### src/rtl/pool_flatten_if.sv
// Layer-memory bus plus start/status handshake between the flatten block and its system.
// slave = the flatten block, master = the system/memory side.
interface pool_flatten_if #(
    parameter int DATA_W = 20,
    parameter int ADDR_W = 12
);
    logic              start;
    logic              mode;
    logic              busy;
    logic              done;
    logic              crd;
    logic [ADDR_W-1:0] caddr_rd;
    logic [DATA_W-1:0] cdata_rd;
    logic              cwr;
    logic [ADDR_W-1:0] caddr_wr;
    logic [DATA_W-1:0] cdata_wr;
    logic [2:0]        csel;

    modport slave (
        input  start, mode, cdata_rd,
        output busy, done, crd, caddr_rd, cwr, caddr_wr, cdata_wr, csel
    );

    modport master (
        output start, mode, cdata_rd,
        input  busy, done, crd, caddr_rd, cwr, caddr_wr, cdata_wr, csel
    );
endinterface

### src/rtl/pool_flatten.sv
// Reads the two pooled kernel maps and writes them interleaved (or k0 only) into the flatten memory.
// Every output is registered; each state's port view is loaded on the edge that enters it.
module pool_flatten #(
    parameter int         DATA_W   = 20,
    parameter int         ADDR_W   = 12,
    parameter int         NPIX     = 1024,
    parameter logic [2:0] SRC0_SEL = 3'h3,
    parameter logic [2:0] SRC1_SEL = 3'h4,
    parameter logic [2:0] DST_SEL  = 3'h5
) (
    input  logic         clk,
    input  logic         reset,
    pool_flatten_if.slave bus
);
    localparam int IDX_W = $clog2(NPIX);

    typedef enum logic [2:0] {IDLE, RD0, WR0, RD1, WR1, FIN} state_t;

    state_t            state_q;
    logic [IDX_W-1:0]  n_q;
    logic              mode_q;
    logic              busy_q;
    logic              done_q;
    logic              crd_q;
    logic              cwr_q;
    logic [2:0]        csel_q;
    logic [ADDR_W-1:0] caddr_rd_q;
    logic [ADDR_W-1:0] caddr_wr_q;
    logic [DATA_W-1:0] cdata_wr_q;

    logic [IDX_W-1:0]  n_inc_d;
    logic              last_d;

    assign n_inc_d = n_q + 1'b1;
    assign last_d  = (n_q == IDX_W'(NPIX - 1));

    assign bus.busy     = busy_q;
    assign bus.done     = done_q;
    assign bus.crd      = crd_q;
    assign bus.cwr      = cwr_q;
    assign bus.csel     = csel_q;
    assign bus.caddr_rd = caddr_rd_q;
    assign bus.caddr_wr = caddr_wr_q;
    assign bus.cdata_wr = cdata_wr_q;

    always_ff @(posedge clk or negedge reset) begin
        if (!reset) begin
            state_q    <= IDLE;
            n_q        <= '0;
            mode_q     <= 1'b0;
            busy_q     <= 1'b0;
            done_q     <= 1'b0;
            crd_q      <= 1'b0;
            cwr_q      <= 1'b0;
            csel_q     <= 3'h0;
            caddr_rd_q <= '0;
            caddr_wr_q <= '0;
            cdata_wr_q <= '0;
        end else begin
            // Strobes, select and write data fall back to idle unless the next state drives them.
            done_q     <= 1'b0;
            crd_q      <= 1'b0;
            cwr_q      <= 1'b0;
            csel_q     <= 3'h0;
            cdata_wr_q <= '0;
            case (state_q)
                IDLE: begin
                    if (bus.start) begin
                        state_q    <= RD0;
                        mode_q     <= bus.mode;
                        n_q        <= '0;
                        busy_q     <= 1'b1;
                        crd_q      <= 1'b1;
                        csel_q     <= SRC0_SEL;
                        caddr_rd_q <= '0;
                    end
                end
                RD0: begin
                    state_q    <= WR0;
                    cwr_q      <= 1'b1;
                    csel_q     <= DST_SEL;
                    cdata_wr_q <= bus.cdata_rd;
                    caddr_wr_q <= mode_q ? ADDR_W'(n_q) : ADDR_W'({n_q, 1'b0});
                end
                WR0: begin
                    if (!mode_q) begin
                        state_q    <= RD1;
                        crd_q      <= 1'b1;
                        csel_q     <= SRC1_SEL;
                        caddr_rd_q <= ADDR_W'(n_q);
                    end else if (!last_d) begin
                        state_q    <= RD0;
                        n_q        <= n_inc_d;
                        crd_q      <= 1'b1;
                        csel_q     <= SRC0_SEL;
                        caddr_rd_q <= ADDR_W'(n_inc_d);
                    end else begin
                        state_q <= FIN;
                        busy_q  <= 1'b0;
                        done_q  <= 1'b1;
                    end
                end
                RD1: begin
                    state_q    <= WR1;
                    cwr_q      <= 1'b1;
                    csel_q     <= DST_SEL;
                    cdata_wr_q <= bus.cdata_rd;
                    caddr_wr_q <= ADDR_W'({n_q, 1'b1});
                end
                WR1: begin
                    if (!last_d) begin
                        state_q    <= RD0;
                        n_q        <= n_inc_d;
                        crd_q      <= 1'b1;
                        csel_q     <= SRC0_SEL;
                        caddr_rd_q <= ADDR_W'(n_inc_d);
                    end else begin
                        state_q <= FIN;
                        busy_q  <= 1'b0;
                        done_q  <= 1'b1;
                    end
                end
                FIN: begin
                    state_q <= IDLE;
                    n_q     <= '0;
                end
                default: state_q <= IDLE;
            endcase
        end
    end
endmodule

### src/flat_wrapper.sv
// flat-port wrapper written by rule: the top's interface ports become plain ports
module pool_flatten_flat 
#(
    parameter int         DATA_W   = 20,
    parameter int         ADDR_W   = 12,
    parameter int         NPIX     = 1024,
    parameter logic [2:0] SRC0_SEL = 3'h3,
    parameter logic [2:0] SRC1_SEL = 3'h4,
    parameter logic [2:0] DST_SEL  = 3'h5
)
  (clk, reset, bus_start, bus_mode, bus_cdata_rd, bus_busy, bus_done, bus_crd, bus_caddr_rd, bus_cwr, bus_caddr_wr, bus_cdata_wr, bus_csel);
  pool_flatten_if #(.DATA_W(DATA_W), .ADDR_W(ADDR_W)) bus_i ();
  input  logic clk;
  input  logic reset;
  input wire logic [$bits(bus_i.start)-1:0] bus_start;
  input wire logic [$bits(bus_i.mode)-1:0] bus_mode;
  input wire logic [$bits(bus_i.cdata_rd)-1:0] bus_cdata_rd;
  output wire logic [$bits(bus_i.busy)-1:0] bus_busy;
  output wire logic [$bits(bus_i.done)-1:0] bus_done;
  output wire logic [$bits(bus_i.crd)-1:0] bus_crd;
  output wire logic [$bits(bus_i.caddr_rd)-1:0] bus_caddr_rd;
  output wire logic [$bits(bus_i.cwr)-1:0] bus_cwr;
  output wire logic [$bits(bus_i.caddr_wr)-1:0] bus_caddr_wr;
  output wire logic [$bits(bus_i.cdata_wr)-1:0] bus_cdata_wr;
  output wire logic [$bits(bus_i.csel)-1:0] bus_csel;
  assign bus_i.start = bus_start;
  assign bus_i.mode = bus_mode;
  assign bus_i.cdata_rd = bus_cdata_rd;
  assign bus_busy = bus_i.busy;
  assign bus_done = bus_i.done;
  assign bus_crd = bus_i.crd;
  assign bus_caddr_rd = bus_i.caddr_rd;
  assign bus_cwr = bus_i.cwr;
  assign bus_caddr_wr = bus_i.caddr_wr;
  assign bus_cdata_wr = bus_i.cdata_wr;
  assign bus_csel = bus_i.csel;
  pool_flatten #(.DATA_W(DATA_W), .ADDR_W(ADDR_W), .NPIX(NPIX), .SRC0_SEL(SRC0_SEL), .SRC1_SEL(SRC1_SEL), .DST_SEL(DST_SEL)) u_core (.clk(clk), .reset(reset), .bus(bus_i));
endmodule
### config.mk
export PLATFORM = ihp-sg13g2
export DESIGN_NAME = pool_flatten_flat
export DESIGN_NICKNAME = d
export VERILOG_FILES = /design/src/rtl/pool_flatten_if.sv /design/src/rtl/pool_flatten.sv /design/src/flat_wrapper.sv
export SDC_FILE = /design/constraint.sdc
export NUM_CORES = 1
export LEC_CHECK = 0
export BUFFER_PORTS_ARGS = -buffer_cell sg13g2_buf_2
export CAP_MARGIN = 30
export CORE_ASPECT_RATIO = 1.1
export CORE_UTILIZATION = 55
export DETAILED_ROUTE_END_ITERATION = 10
export PLACE_DENSITY = 0.88
export SKIP_LAST_GASP = 1
export SLEW_MARGIN = 20
export SYNTH_ARGS = -nofsm -noshare
export SYNTH_HDL_FRONTEND = slang
export SYNTH_SLANG_ARGS = --single-unit
### constraint.sdc
create_clock -name clk -period 3.2 [get_ports clk]
set_clock_uncertainty 0.2 [all_clocks]
set_input_delay 0 -clock clk [delete_from_list [all_inputs] [get_ports clk]]
set_output_delay 0 -clock clk [all_outputs]
set_load 0.02 [all_outputs]
# Word level (Yosys, flattened, before mapping)
# Cells that the tools add are included.
# classes
n_eq_ne	8
reduce_logical	9
addsub	1
n_mux	31
# op_table
operator	count
one-hot mux 10 bit (4 select lines)	1
2-to-1 mux 12 bit	3
one-hot mux 12 bit (3 select lines)	1
2-to-1 mux 10 bit	3
one-hot mux 12 bit (2 select lines)	1
2-to-1 mux 20 bit	1
one-hot mux 3 bit (5 select lines)	1
2-to-1 mux 3 bit	4
one-hot mux 3 bit (4 select lines)	1
2-to-1 mux 11 bit	1
adder 10 x 1 -> 10 bit (second input constant)	1
== test 10 bit (second input constant)	1
2-to-1 mux 1 bit	9
== test 3 x 2 -> 1 bit (second input constant)	2
== test 3 bit (second input constant)	2
one-hot mux 1 bit (3 select lines)	2
AND reduction 3 bit	2
2-to-1 mux 2 bit	2
AND reduction 2 bit	2
nonzero test 4 bit	1
== test 3 x 1 -> 1 bit (second input constant)	1
zero test 3 bit	1
nonzero test 3 bit	1
!= test 2 x 1 -> 1 bit (second input constant)	1
4 further kinds	4
# totals
input_bits	24
out_inout_bits	51
register_bits	65

# Logic depth before layout (Yosys ltp)
# Gate-level depths: netlist (run 1).
# depth
word_depth	4
depth_mapped	8

# Least setup slack after synthesis (run 1)
# OpenSTA, ideal clock, no wires.
# synth_path
path_kind	reg-to-reg
start	reg u_core.n_q[1]
end	reg u_core.caddr_rd_q[7] (netlist: u_core.bus.caddr_rd[7])
required_time_ns	2.873
path_buffers	3
path_slack_ns	1.873
t_arrival_ns	0.999
synth_period_minus_slack_ns	1.327
stages_incl_launch_ff	9
cell_sequence	dfrbpq_1 buf_8 and4_2 nand4_1 buf_4 o21ai_1 buf_4 a21oi_1 o21ai_1
# synth_via
elab_chain_cells	4
word_cells_on_any_way	5
cone_classes	add/sub: 1; eq/ne: 1; mux: 3
# synth_lines
element	line	text
start, declared	pool_flatten.sv:20	logic [IDX_W-1:0] n_q;
start signal, assigned	pool_flatten.sv:93	n_q <= n_inc_d;
start signal, assigned	pool_flatten.sv:113	n_q <= n_inc_d;
adder 10 x 1 -> 10 bit or == test 10 bit (tied branches)	pool_flatten.sv:34, pool_flatten.sv:35	
2-to-1 mux 12 bit *	pool_flatten.sv:91, pool_flatten.sv:111	
2-to-1 mux 12 bit	pool_flatten.sv:86	if (!mode_q) begin
one-hot mux 12 bit (3 select lines) *	pool_flatten.sv:66	case (state_q)
end signal, assigned	pool_flatten.sv:90	caddr_rd_q <= ADDR_W'(n_q);
end signal, assigned	pool_flatten.sv:96	caddr_rd_q <= ADDR_W'(n_inc_d);
end signal, assigned	pool_flatten.sv:116	caddr_rd_q <= ADDR_W'(n_inc_d);
end, declared	pool_flatten.sv:27	logic [ADDR_W-1:0] caddr_rd_q;
# Mark *: on every way between the ends. The rest lies on a longest branch, timed or not.
# A chain may end at the register's enable or synchronous reset.

# Final worst setup path (run 1)
# layout_path
start	reg u_core.n_q[2]
end	reg u_core.caddr_rd_q[1] (netlist: u_core.bus.caddr_rd[1])
# layout_via
elab_chain_cells	4
# layout_lines
element	line	text
== test 10 bit *	pool_flatten.sv:35	assign last_d = (n_q == IDX_W'(NPIX - 1));
2-to-1 mux 12 bit *	n/a	
2-to-1 mux 12 bit	n/a	
one-hot mux 12 bit (3 select lines) *	n/a	
# Marks and branches as above.

==> impl_metrics.tcl, run 1 <==
set metrics [dict create \
    grt.overflow.total 0 \
    hold_path.class "primary input to flop" \
    final_common_cell "buf_2" \
    area_growth_pct 32.95 \
    worst_pin_slew_ns 0.4337 \
    reg2reg_depth 6 \
    hold_violations 0 \
    via_per_inst 6.465 \
    drc 0 \
    p_per_area_mw_per_mm2 424.8 \
    cts-root-buf "buf_4" \
    synth_comb_area_leader "simple AND/OR/NAND/NOR gates" \
    min_delay_path_depth 3 \
    vias 2599 \
    timing.rr.end "u_core.bus.caddr_rd[1]" \
    crit_path_max_fanout 7 \
    die_h_um 136.4 \
    setup_viol 0 \
    hpwlAfterDp_um 7072 \
    routedWlPerCell_um 31.98 \
    design_area_mm2 0.006838 \
    synth_simple_gate_area_share_pct 17.07 \
    synth_cell_types 30 \
    grt_first_pass_wirelength_um 18940 \
    reg2reg_from "u_core.n_q[2]" \
    finalCritPeriodShare_pct 63.88 \
    status "finished with violations" \
    drt.antenna.violating_nets 0 \
    rsz0062_at_grt "no" \
    violations "fanout limit" \
    drt_iter0_drc 311 \
    yosysWarningCount 1 \
    synth-seq-cells 64 \
    grt_pass1_vias 2488 \
    min_period_ns 2.044 \
    grtUsageTotal_pct 10.40 \
    core_mm2 0.009010 \
    slew_headroom_pct 82.70 \
    drv_slew 0 \
    clk_latency_ns 0.33 \
    synthMuxAreaShare_pct 5.362 \
    dpl-instance-area_mm2 0.005761 \
    synthFlopType "dfrbpq_1" \
    holdWs_ns 0.02556 \
    final_core_util_pct 75.90 \
    gp_congestion 0.4829 \
    start_util_pct 57.09 \
    drive_gt1_share_pct 23.63 \
    worst_setup_path_start_kind "flop" \
    final-seq-area_mm2 0.003135 \
    syn_nets 286 \
    drt_wl_total_um 12860 \
    htreeDepth 4 \
    antenna_found_initial 0 \
    worstSetupEndpointType "flop" \
    startpoint "u_core.n_q[2]" \
    clkTransAtPathRegs_ns 0.03 \
    min_to "u_core.mode_q" \
    cap_viol_max_count 0 \
    io_pins 75 \
    die_w_um 127.2 \
    ys_seq_area_share_pct 60.96 \
    vdd_drop_max_v 0.002834 \
    cp_data_required_time_ns 3.21 \
    cts_buffer_depth 2 \
    syn-cell-area_mm2 0.005144 \
    cts_tree "done" \
    fanout_violations 1 \
    rows 26 \
    reg2reg_slack_ns 1.16 \
    synth_compound_area_share_pct 10.79 \
    avgSynthCellArea_um2 19.63 \
    synth_cells 262 \
    dieArea_mm2 0.01735 \
    cellLeakagePower_nw 204.4 \
    firstDrtPassIters 4 \
    layout_common_cells "73 x buf_2, 64 x dfrbpq_1, 42 x dlygate4sd3_1" \
    fillers 318 \
    cts_sinks 64 \
    final_nets 428 \
    io_buffers 73 \
    multi_input_area_mm2 0.001709 \
    cp.arrival_ns 2.06 \
    num_antenna_cells 0 \
    tns_ns 0 \
    n_tap_cell 0 \
    max_clock_freq_mhz 489.2 \
    grt_max_degree 17 \
    path_class "flop to flop" \
    hp-start "bus_mode" \
    cts_made_buffers 17 \
    synthXorXnorAreaFrac_pct 0 \
]
-- cells in the mapped netlist (3+ instances only) --
library cell  instances  area [um^2]
dfrbpq_1             64         3135
and2_1               28        254.0
a21oi_1              26        235.9
o21ai_1              15        136.1
mux2_1               13        235.9
inv_1                12        65.32
nand2_1              12        87.09
nor2_1               11        79.83
nor2b_1               9        81.65
nand3_1               8        72.58
nor3_1                8        72.58
a21o_1                7        88.91
a22oi_1               6        65.09
buf_1                 6        43.55
nand2b_1              6        54.43
buf_8                 5        117.9
buf_2                 4        36.29
or2_1                 4        36.29
nand4_1               3        32.66
-- metal layers --
layer | wire length [um] | vias to the layer above | part of all wire [%] | track usage, %
Metal5 | 23 | - | 0.18 | 0
Metal4 | 727 | 3 | 5.7 | 0.3642
Metal3 | 4803 | 117 | 37 | 12.73
Metal2 | 7302 | 1257 | 57 | 31.05
Metal1 | - | 1222 | - | -
-- report_power, final --
part	total [mW]	switching, mW	internal, mW
Combinational	0.837	0.497	0.340
Sequential	1.46	0.0798	1.38
Clock	0.611	0.235	0.376
-- metrics by stage --
step	power (mW)	instances	worst slack [ns]
after floorplan	1.990	262	1.873
after detailed placement	2.208	343	1.289
after global placement	2.180	343	1.452
after CTS	2.826	399	1.264
final	2.905	402	1.156
after global routing	3.025	402	1.070
-- flip-flops by register name, indices dropped and copies added, names as in the netlist, 3 cells and up --
register / flops
u_core.bus.caddr_rd: 12
u_core.bus.caddr_wr: 11
u_core.bus.cdata_wr: 20
u_core.bus.csel: 3
u_core.n_q: 10
u_core.state_q: 3
-- cell type report --
cell class	instances	area share, %
clock buffer	17	5.731
inverter	12	0.9552
multi-input combinational	168	24.99
sequential	64	45.85
tie	1	0.1061
timing repair buffer	140	22.37
-- what timing repair did --
action | in CTS | in global routing
resized for setup | 0 | 0
hold endpoints to repair | 41 | 3
hold buffers | 39 | 3
setup buffers | 0 | 0
-- cell families after synthesis --
family | after synthesis
and+or+nand+nor | 97
AOI/OAI and AO/OA | 56
DFF | 64
other | 1
buffers and inverters | 29
muxes | 15
-- critical path, stage by stage (launching register included) --
cell and delay [ns]:
dfrbpq_1 0.25, and4_2 0.26, nand4_1 0.39, o21ai_1 0.42, buf_1 0.23, a22oi_1 0.11
nand2_1 0.06
-- worst max-delay path by stage --
| stage | end | slack [ns] | cells after the start |
|---|---|---|---|
| 3_5_place_dp | u_core.bus.caddr_rd[2] | 1.29 | 6 |
| 5_1_grt | u_core.bus.caddr_rd[3] | 1.07 | 6 |
| 2_1_floorplan | u_core.bus.caddr_rd[7] | 1.87 | 8 |
| 6_report | u_core.bus.caddr_rd[1] | 1.16 | 6 |
| 3_3_place_gp | u_core.bus.caddr_rd[1] | 1.45 | 6 |
| 4_1_cts | u_core.bus.caddr_rd[1] | 1.26 | 6 |
(Power assumes the default switching activity.)
==> inputs of run 2 (changes only) <==
CORE_UTILIZATION = 48   (was 55)
PLACE_DENSITY = 0.81   (was 0.88)
clock period = 1.8 ns   (was 3.2 ns; I/O delays follow)
==> impl_metrics.tcl, run 2 (synthesis results as in run 1) <==
set metrics [dict create \
    status "finished with violations" \
    violations "fanout limit" \
    p_int_mw 3.754 \
    hold_violations 0 \
    fillers 479 \
    max_clock_freq_mhz 609.4 \
    largest_register_ffs 20 \
    area_growth_pct 34.89 \
    finalCritPeriodShare_pct 91.17 \
    crit_path_max_fanout 8 \
    clk_latency_ns 0.33 \
    multi_input_area_mm2 0.001709 \
    die_h_um 143.6 \
    start_util_pct 49.39 \
    reg2reg_slack_ns 0.16 \
    dpl-instance-area_mm2 0.005828 \
    dp_worst_setup_slack_ns 0.2213 \
    hold_path.class "primary input to async pin" \
    num_antenna_cells 0 \
    power_frac_clock_pct 20.6 \
    reg2reg_from "u_core.state_q[2]" \
    grt_pass1_vias 2473 \
    cap_viol_max_count 0 \
    htreeDepth 4 \
    grt.overflow.total 0 \
    cts-root-buf "buf_4" \
    reg2reg_depth 6 \
    timing.rr.end "u_core.n_q[6]" \
    cts_made_buffers 17 \
    gp_congestion 0.4769 \
    rows 28 \
    drive_gt1_share_pct 24.39 \
    fin_ws_ns 0.1589 \
    hpwlAfterDp_um 7298 \
    p_per_area_mw_per_mm2 731.7 \
    seqPwrFrac_pct 50.7 \
    worst_setup_path_start_kind "flop" \
    cts_sinks 64 \
    cts_post_setup_buffers_inserted 0 \
    path_class "flop to flop" \
    io_buffers 73 \
    via_per_inst 5.829 \
    vdd_drop_max_v 0.005157 \
    layout_common_cells "77 x buf_2, 64 x dfrbpq_1, 44 x dlygate4sd3_1" \
    final_common_cell "buf_2" \
    core_mm2 0.01041 \
    drc 0 \
    drt_wl_total_um 10800 \
    min_period_ns 1.641 \
    antenna_found_initial 0 \
    layoutNonFillerInstCount 410 \
    drv_slew 0 \
    setup_viol 0 \
    worstSetupEndpointType "flop" \
    grtUsageTotal_pct 8.047 \
    routedWlPerCell_um 26.34 \
    final_nets 436 \
    vias 2390 \
    cp.arrival_ns 1.64 \
    pwr-share-comb_pct 28.7 \
    rsz0062_at_grt "no" \
    n_tap_cell 0 \
    netSwitchingPower_mw 1.323 \
    slew_headroom_pct 84.43 \
    worst_pin_slew_ns 0.3905 \
    cellLeakagePower_nw 275.9 \
    firstDrtPassIters 4 \
    drt.antenna.violating_nets 0 \
    final-seq-area_mm2 0.003135 \
    startpoint "u_core.state_q[2]" \
    die_w_um 133.7 \
    fanout_violations 1 \
    cp-endpoint "u_core.n_q[6]" \
    tns_ns 0 \
    cts_buffer_depth 2 \
    dieArea_mm2 0.01920 \
    design_area_mm2 0.006938 \
    power_mw 5.077 \
    grt_max_degree 17 \
    io_pins 75 \
    drt_iter0_drc 177 \
    cp_data_required_time_ns 1.80 \
    clkTransAtPathRegs_ns 0.03 \
    dp.cells 349 \
    grt_first_pass_wirelength_um 16550 \
    sw_frac_of_total_pct 26.05 \
    cts_tree "done" \
]
==> run 2: metrics by stage <==
| step | hold WS [ns] | utilization (%) |
|---|---|---|
| finish | 0.04147 | 66.62 |
| global route | 0.03880 | 66.62 |
| CTS | 0.001864 | 66.15 |
| detailed placement | -0.04943 | 55.96 |
| global placement | -0.05036 | 55.96 |
| floorplan | -0.1135 | - |
==> run 2: cell type report <==
cell class,instances,share of cell area [%]
inverter,12,0.9414
clock buffer,17,5.649
sequential,64,45.19
timing repair buffer,148,23.48
tie,1,0.1046
multi-input combinational,168,24.63
==> run 2: worst min path at each step <==
stage	startpoint	to	slack [ns]	cells past startpoint
after floorplan	bus_cdata_rd[0]	u_core.bus.cdata_wr[0]	-0.11	1
after global placement	bus_cdata_rd[12]	u_core.bus.cdata_wr[12]	-0.05	2
after detailed placement	bus_cdata_rd[5]	u_core.bus.cdata_wr[5]	-0.05	2
after CTS	bus_cdata_rd[13]	u_core.bus.cdata_wr[13]	0.002	3
after global routing	reset	u_core.bus.caddr_wr[3]	0.04	2
final	reset	u_core.bus.caddr_wr[3]	0.04	2
==> run 2: per-layer routing <==
| layer | part of all wire (%) | wire, um | up-vias | global-route usage [%] |
|---|---|---|---|---|
| Metal1 | - | - | 1237 | - |
| Metal2 | 58 | 6209 | 1091 | 23.08 |
| Metal3 | 39 | 4223 | 60 | 10.77 |
| Metal4 | 3.1 | 340 | 2 | 0 |
| Metal5 | 0.21 | 23 | - | 0 |
==> run 2: power groups by stage <==
stage	clock, mW	sequential (mW)	combinational, mW
floorplan	0	2.73	0.807
finish	1.04	2.58	1.46
CTS	1.05	2.57	1.43
global placement	0	2.58	1.33
global route	1.12	2.60	1.59
detailed placement	0	2.59	1.36
==> run 2: repair_timing <==
action,in CTS,in global routing
hold buffers,41,3
resized for setup,0,0
endpoints found under the hold margin,54,3
==> run 2: critical path, cell delays in order, from the launching register on <==
cell	delay (ns)
dfrbpq_1	0.22
buf_1	0.16
nand2b_1	0.17
a21oi_1	0.26
buf_2	0.20
nand4_1	0.18
a22oi_1	0.11
==> inputs of run 3 (changes only) <==
CORE_UTILIZATION = 53   (was 48)
PLACE_DENSITY = 0.85   (was 0.81)
clock period = 1.6 ns   (was 1.8 ns; I/O delays follow)
==> impl_metrics.tcl, run 3 (synthesis results as in run 1) <==
set metrics [dict create \
    cap_viol_max_count 0 \
    min_delay_path_depth 3 \
    layout_common_cells "75 x buf_2, 64 x dfrbpq_1, 42 x dlygate4sd3_1" \
    holdWs_ns 0.02237 \
    hold_violations 0 \
    hold_path.class "primary input to flop" \
    violations "fanout limit" \
    htreeDepth 4 \
    dieArea_mm2 0.01783 \
    seqPwrFrac_pct 50.1 \
    reg2reg_depth 7 \
    rows 26 \
    cts_made_buffers 17 \
    cts_sinks 64 \
    setup_viol 0 \
    io_buffers 73 \
    slew_headroom_pct 89.60 \
    pwr-share-comb_pct 29.1 \
    io_pins 75 \
    drt_wl_total_um 12150 \
    slowest_delay_ns 0.24 \
    crit_path_max_fanout 8 \
    cp.arrival_ns 1.52 \
    p_int_mw 4.213 \
    start_util_pct 55.92 \
    slowest_stage "dfrbpq_1" \
    worst_setup_path_start_kind "flop" \
    power_frac_clock_pct 20.9 \
    fanout_violations 1 \
    status "finished with violations" \
    grtUsageTotal_pct 9.635 \
    via_per_inst 6.246 \
    vias 2592 \
    final_nets 441 \
    hpwlAfterDp_um 7521 \
    netSwitchingPower_mw 1.569 \
    die_w_um 128.9 \
    min_period_ns 1.528 \
    worstPathCellList "buf_1, nand3b_1, a21oi_1, buf_1, nand2b_1, nand3_1, nor2b_1" \
    cts_buffer_depth 2 \
    die_h_um 138.3 \
    drive_gt1_share_pct 23.86 \
    grt.overflow.total 0 \
    cts-root-buf "buf_4" \
    drv_slew 0 \
    p_per_area_mw_per_mm2 832.5 \
    cp_common_cell "buf_1" \
    worstSetupEndpointType "flop" \
    cp_data_required_time_ns 1.60 \
    final_common_cell "buf_2" \
    area_growth_pct 35.03 \
    num_antenna_cells 0 \
    firstDrtPassIters 4 \
    largest_register_ffs 20 \
    rsz0062_at_grt "no" \
    finalCritPeriodShare_pct 95.47 \
    gp_congestion 0.4695 \
    worst_pin_slew_ns 0.2607 \
    tns_ns 0 \
    drc 0 \
    antenna_found_initial 0 \
    n_tap_cell 0 \
    grt_first_pass_wirelength_um 18590 \
    clk_latency_ns 0.33 \
    sw_frac_of_total_pct 27.14 \
    vdd_drop_max_v 0.004926 \
    core_mm2 0.009199 \
    clkTransAtPathRegs_ns 0.03 \
    max_clock_freq_mhz 654.7 \
    routedWlPerCell_um 29.28 \
    path_class "flop to flop" \
    cellLeakagePower_nw 207.2 \
    grt_max_degree 17 \
    grt_pass1_vias 2606 \
    fillers 337 \
    cts_tree "done" \
    drt_iter0_drc 245 \
    drt.antenna.violating_nets 0 \
]
-- run 3: changes by cell type in the layout (fill, tap and decap cells not counted), sizes merged --
cell,before,now
dlygate4sd3,44,42
buf,121,128
-- run 3: metal layers --
layer	GRT usage (%)	wire [um]	up-vias
Metal1	-	-	1253
Metal4	0.5584	708	7
Metal2	27.03	6958	1207
Metal5	0	39	-
Metal3	12.41	4443	125
-- run 3: metrics by stage --
step / util (%) / std cells / worst slack [ns] / power (mW) / cell area [um^2]
3_5_place_dp: 63.51 / 354 / 0.1213 / 4.458 / 5842
4_1_cts: 75.05 / 412 / 0.09884 / 5.698 / 6904
2_1_floorplan: - / 262 / 0.2733 / 3.981 / 5144
3_3_place_gp: 63.51 / 354 / 0.1834 / 4.398 / 5842
6_report: 75.50 / 415 / 0.07248 / 5.782 / 6946
5_1_grt: 75.50 / 415 / 0.005400 / 6.027 / 6946
-- run 3: power by group through the flow --
stage	Combinational, mW	Clock [mW]	Sequential (mW)
floorplan	0.908	0	3.07
global placement	1.51	0	2.89
detailed placement	1.56	0	2.90
CTS	1.63	1.19	2.88
global route	1.82	1.28	2.92
finish	1.68	1.21	2.90
-- run 3: repair_timing --
item,in CTS,in global routing
hold buffers,41,1
endpoints found under the hold margin,44,1
resized for setup,0,2
setup buffers,0,2
endpoints found under the setup margin,0,3
-- run 3: critical path: cells and delay by family (launching register included) --
family / cells / cell delay, ns
compound gates: 1 / 0.12
buf+inv: 2 / 0.35
simple gates: 4 / 0.49
flops: 1 / 0.24
-- run 3: path summary, 6_finish.rpt --
| path | from | endpoint | slack (ns) |
|---|---|---|---|
| worst max-delay path | u_core.state_q[1] | u_core.n_q[5] | 0.07 |
| max in group asynchronous | reset | u_core.bus.cdata_wr[15] | 0.56 |
| min in group asynchronous | reset | u_core.bus.caddr_wr[3] | 0.06 |
| worst min register to register | u_core.bus.caddr_rd[10] | u_core.bus.caddr_rd[10] | 0.07 |
| worst min-delay path | bus_mode | u_core.mode_q | 0.02 |
| worst max register to register | u_core.state_q[1] | u_core.n_q[5] | 0.07 |
-- run 3: layout make-up --
type                    instances  area, um^2  share of cell area, %
clock buffers                  17       391.9                  5.643
inverters                      12       65.32                 0.9404
multi-input cells             168        1718                  24.74
flip-flops and latches         64        3135                  45.14
tie cells                       1       7.258                 0.1045
repair buffers                153        1628                  23.43
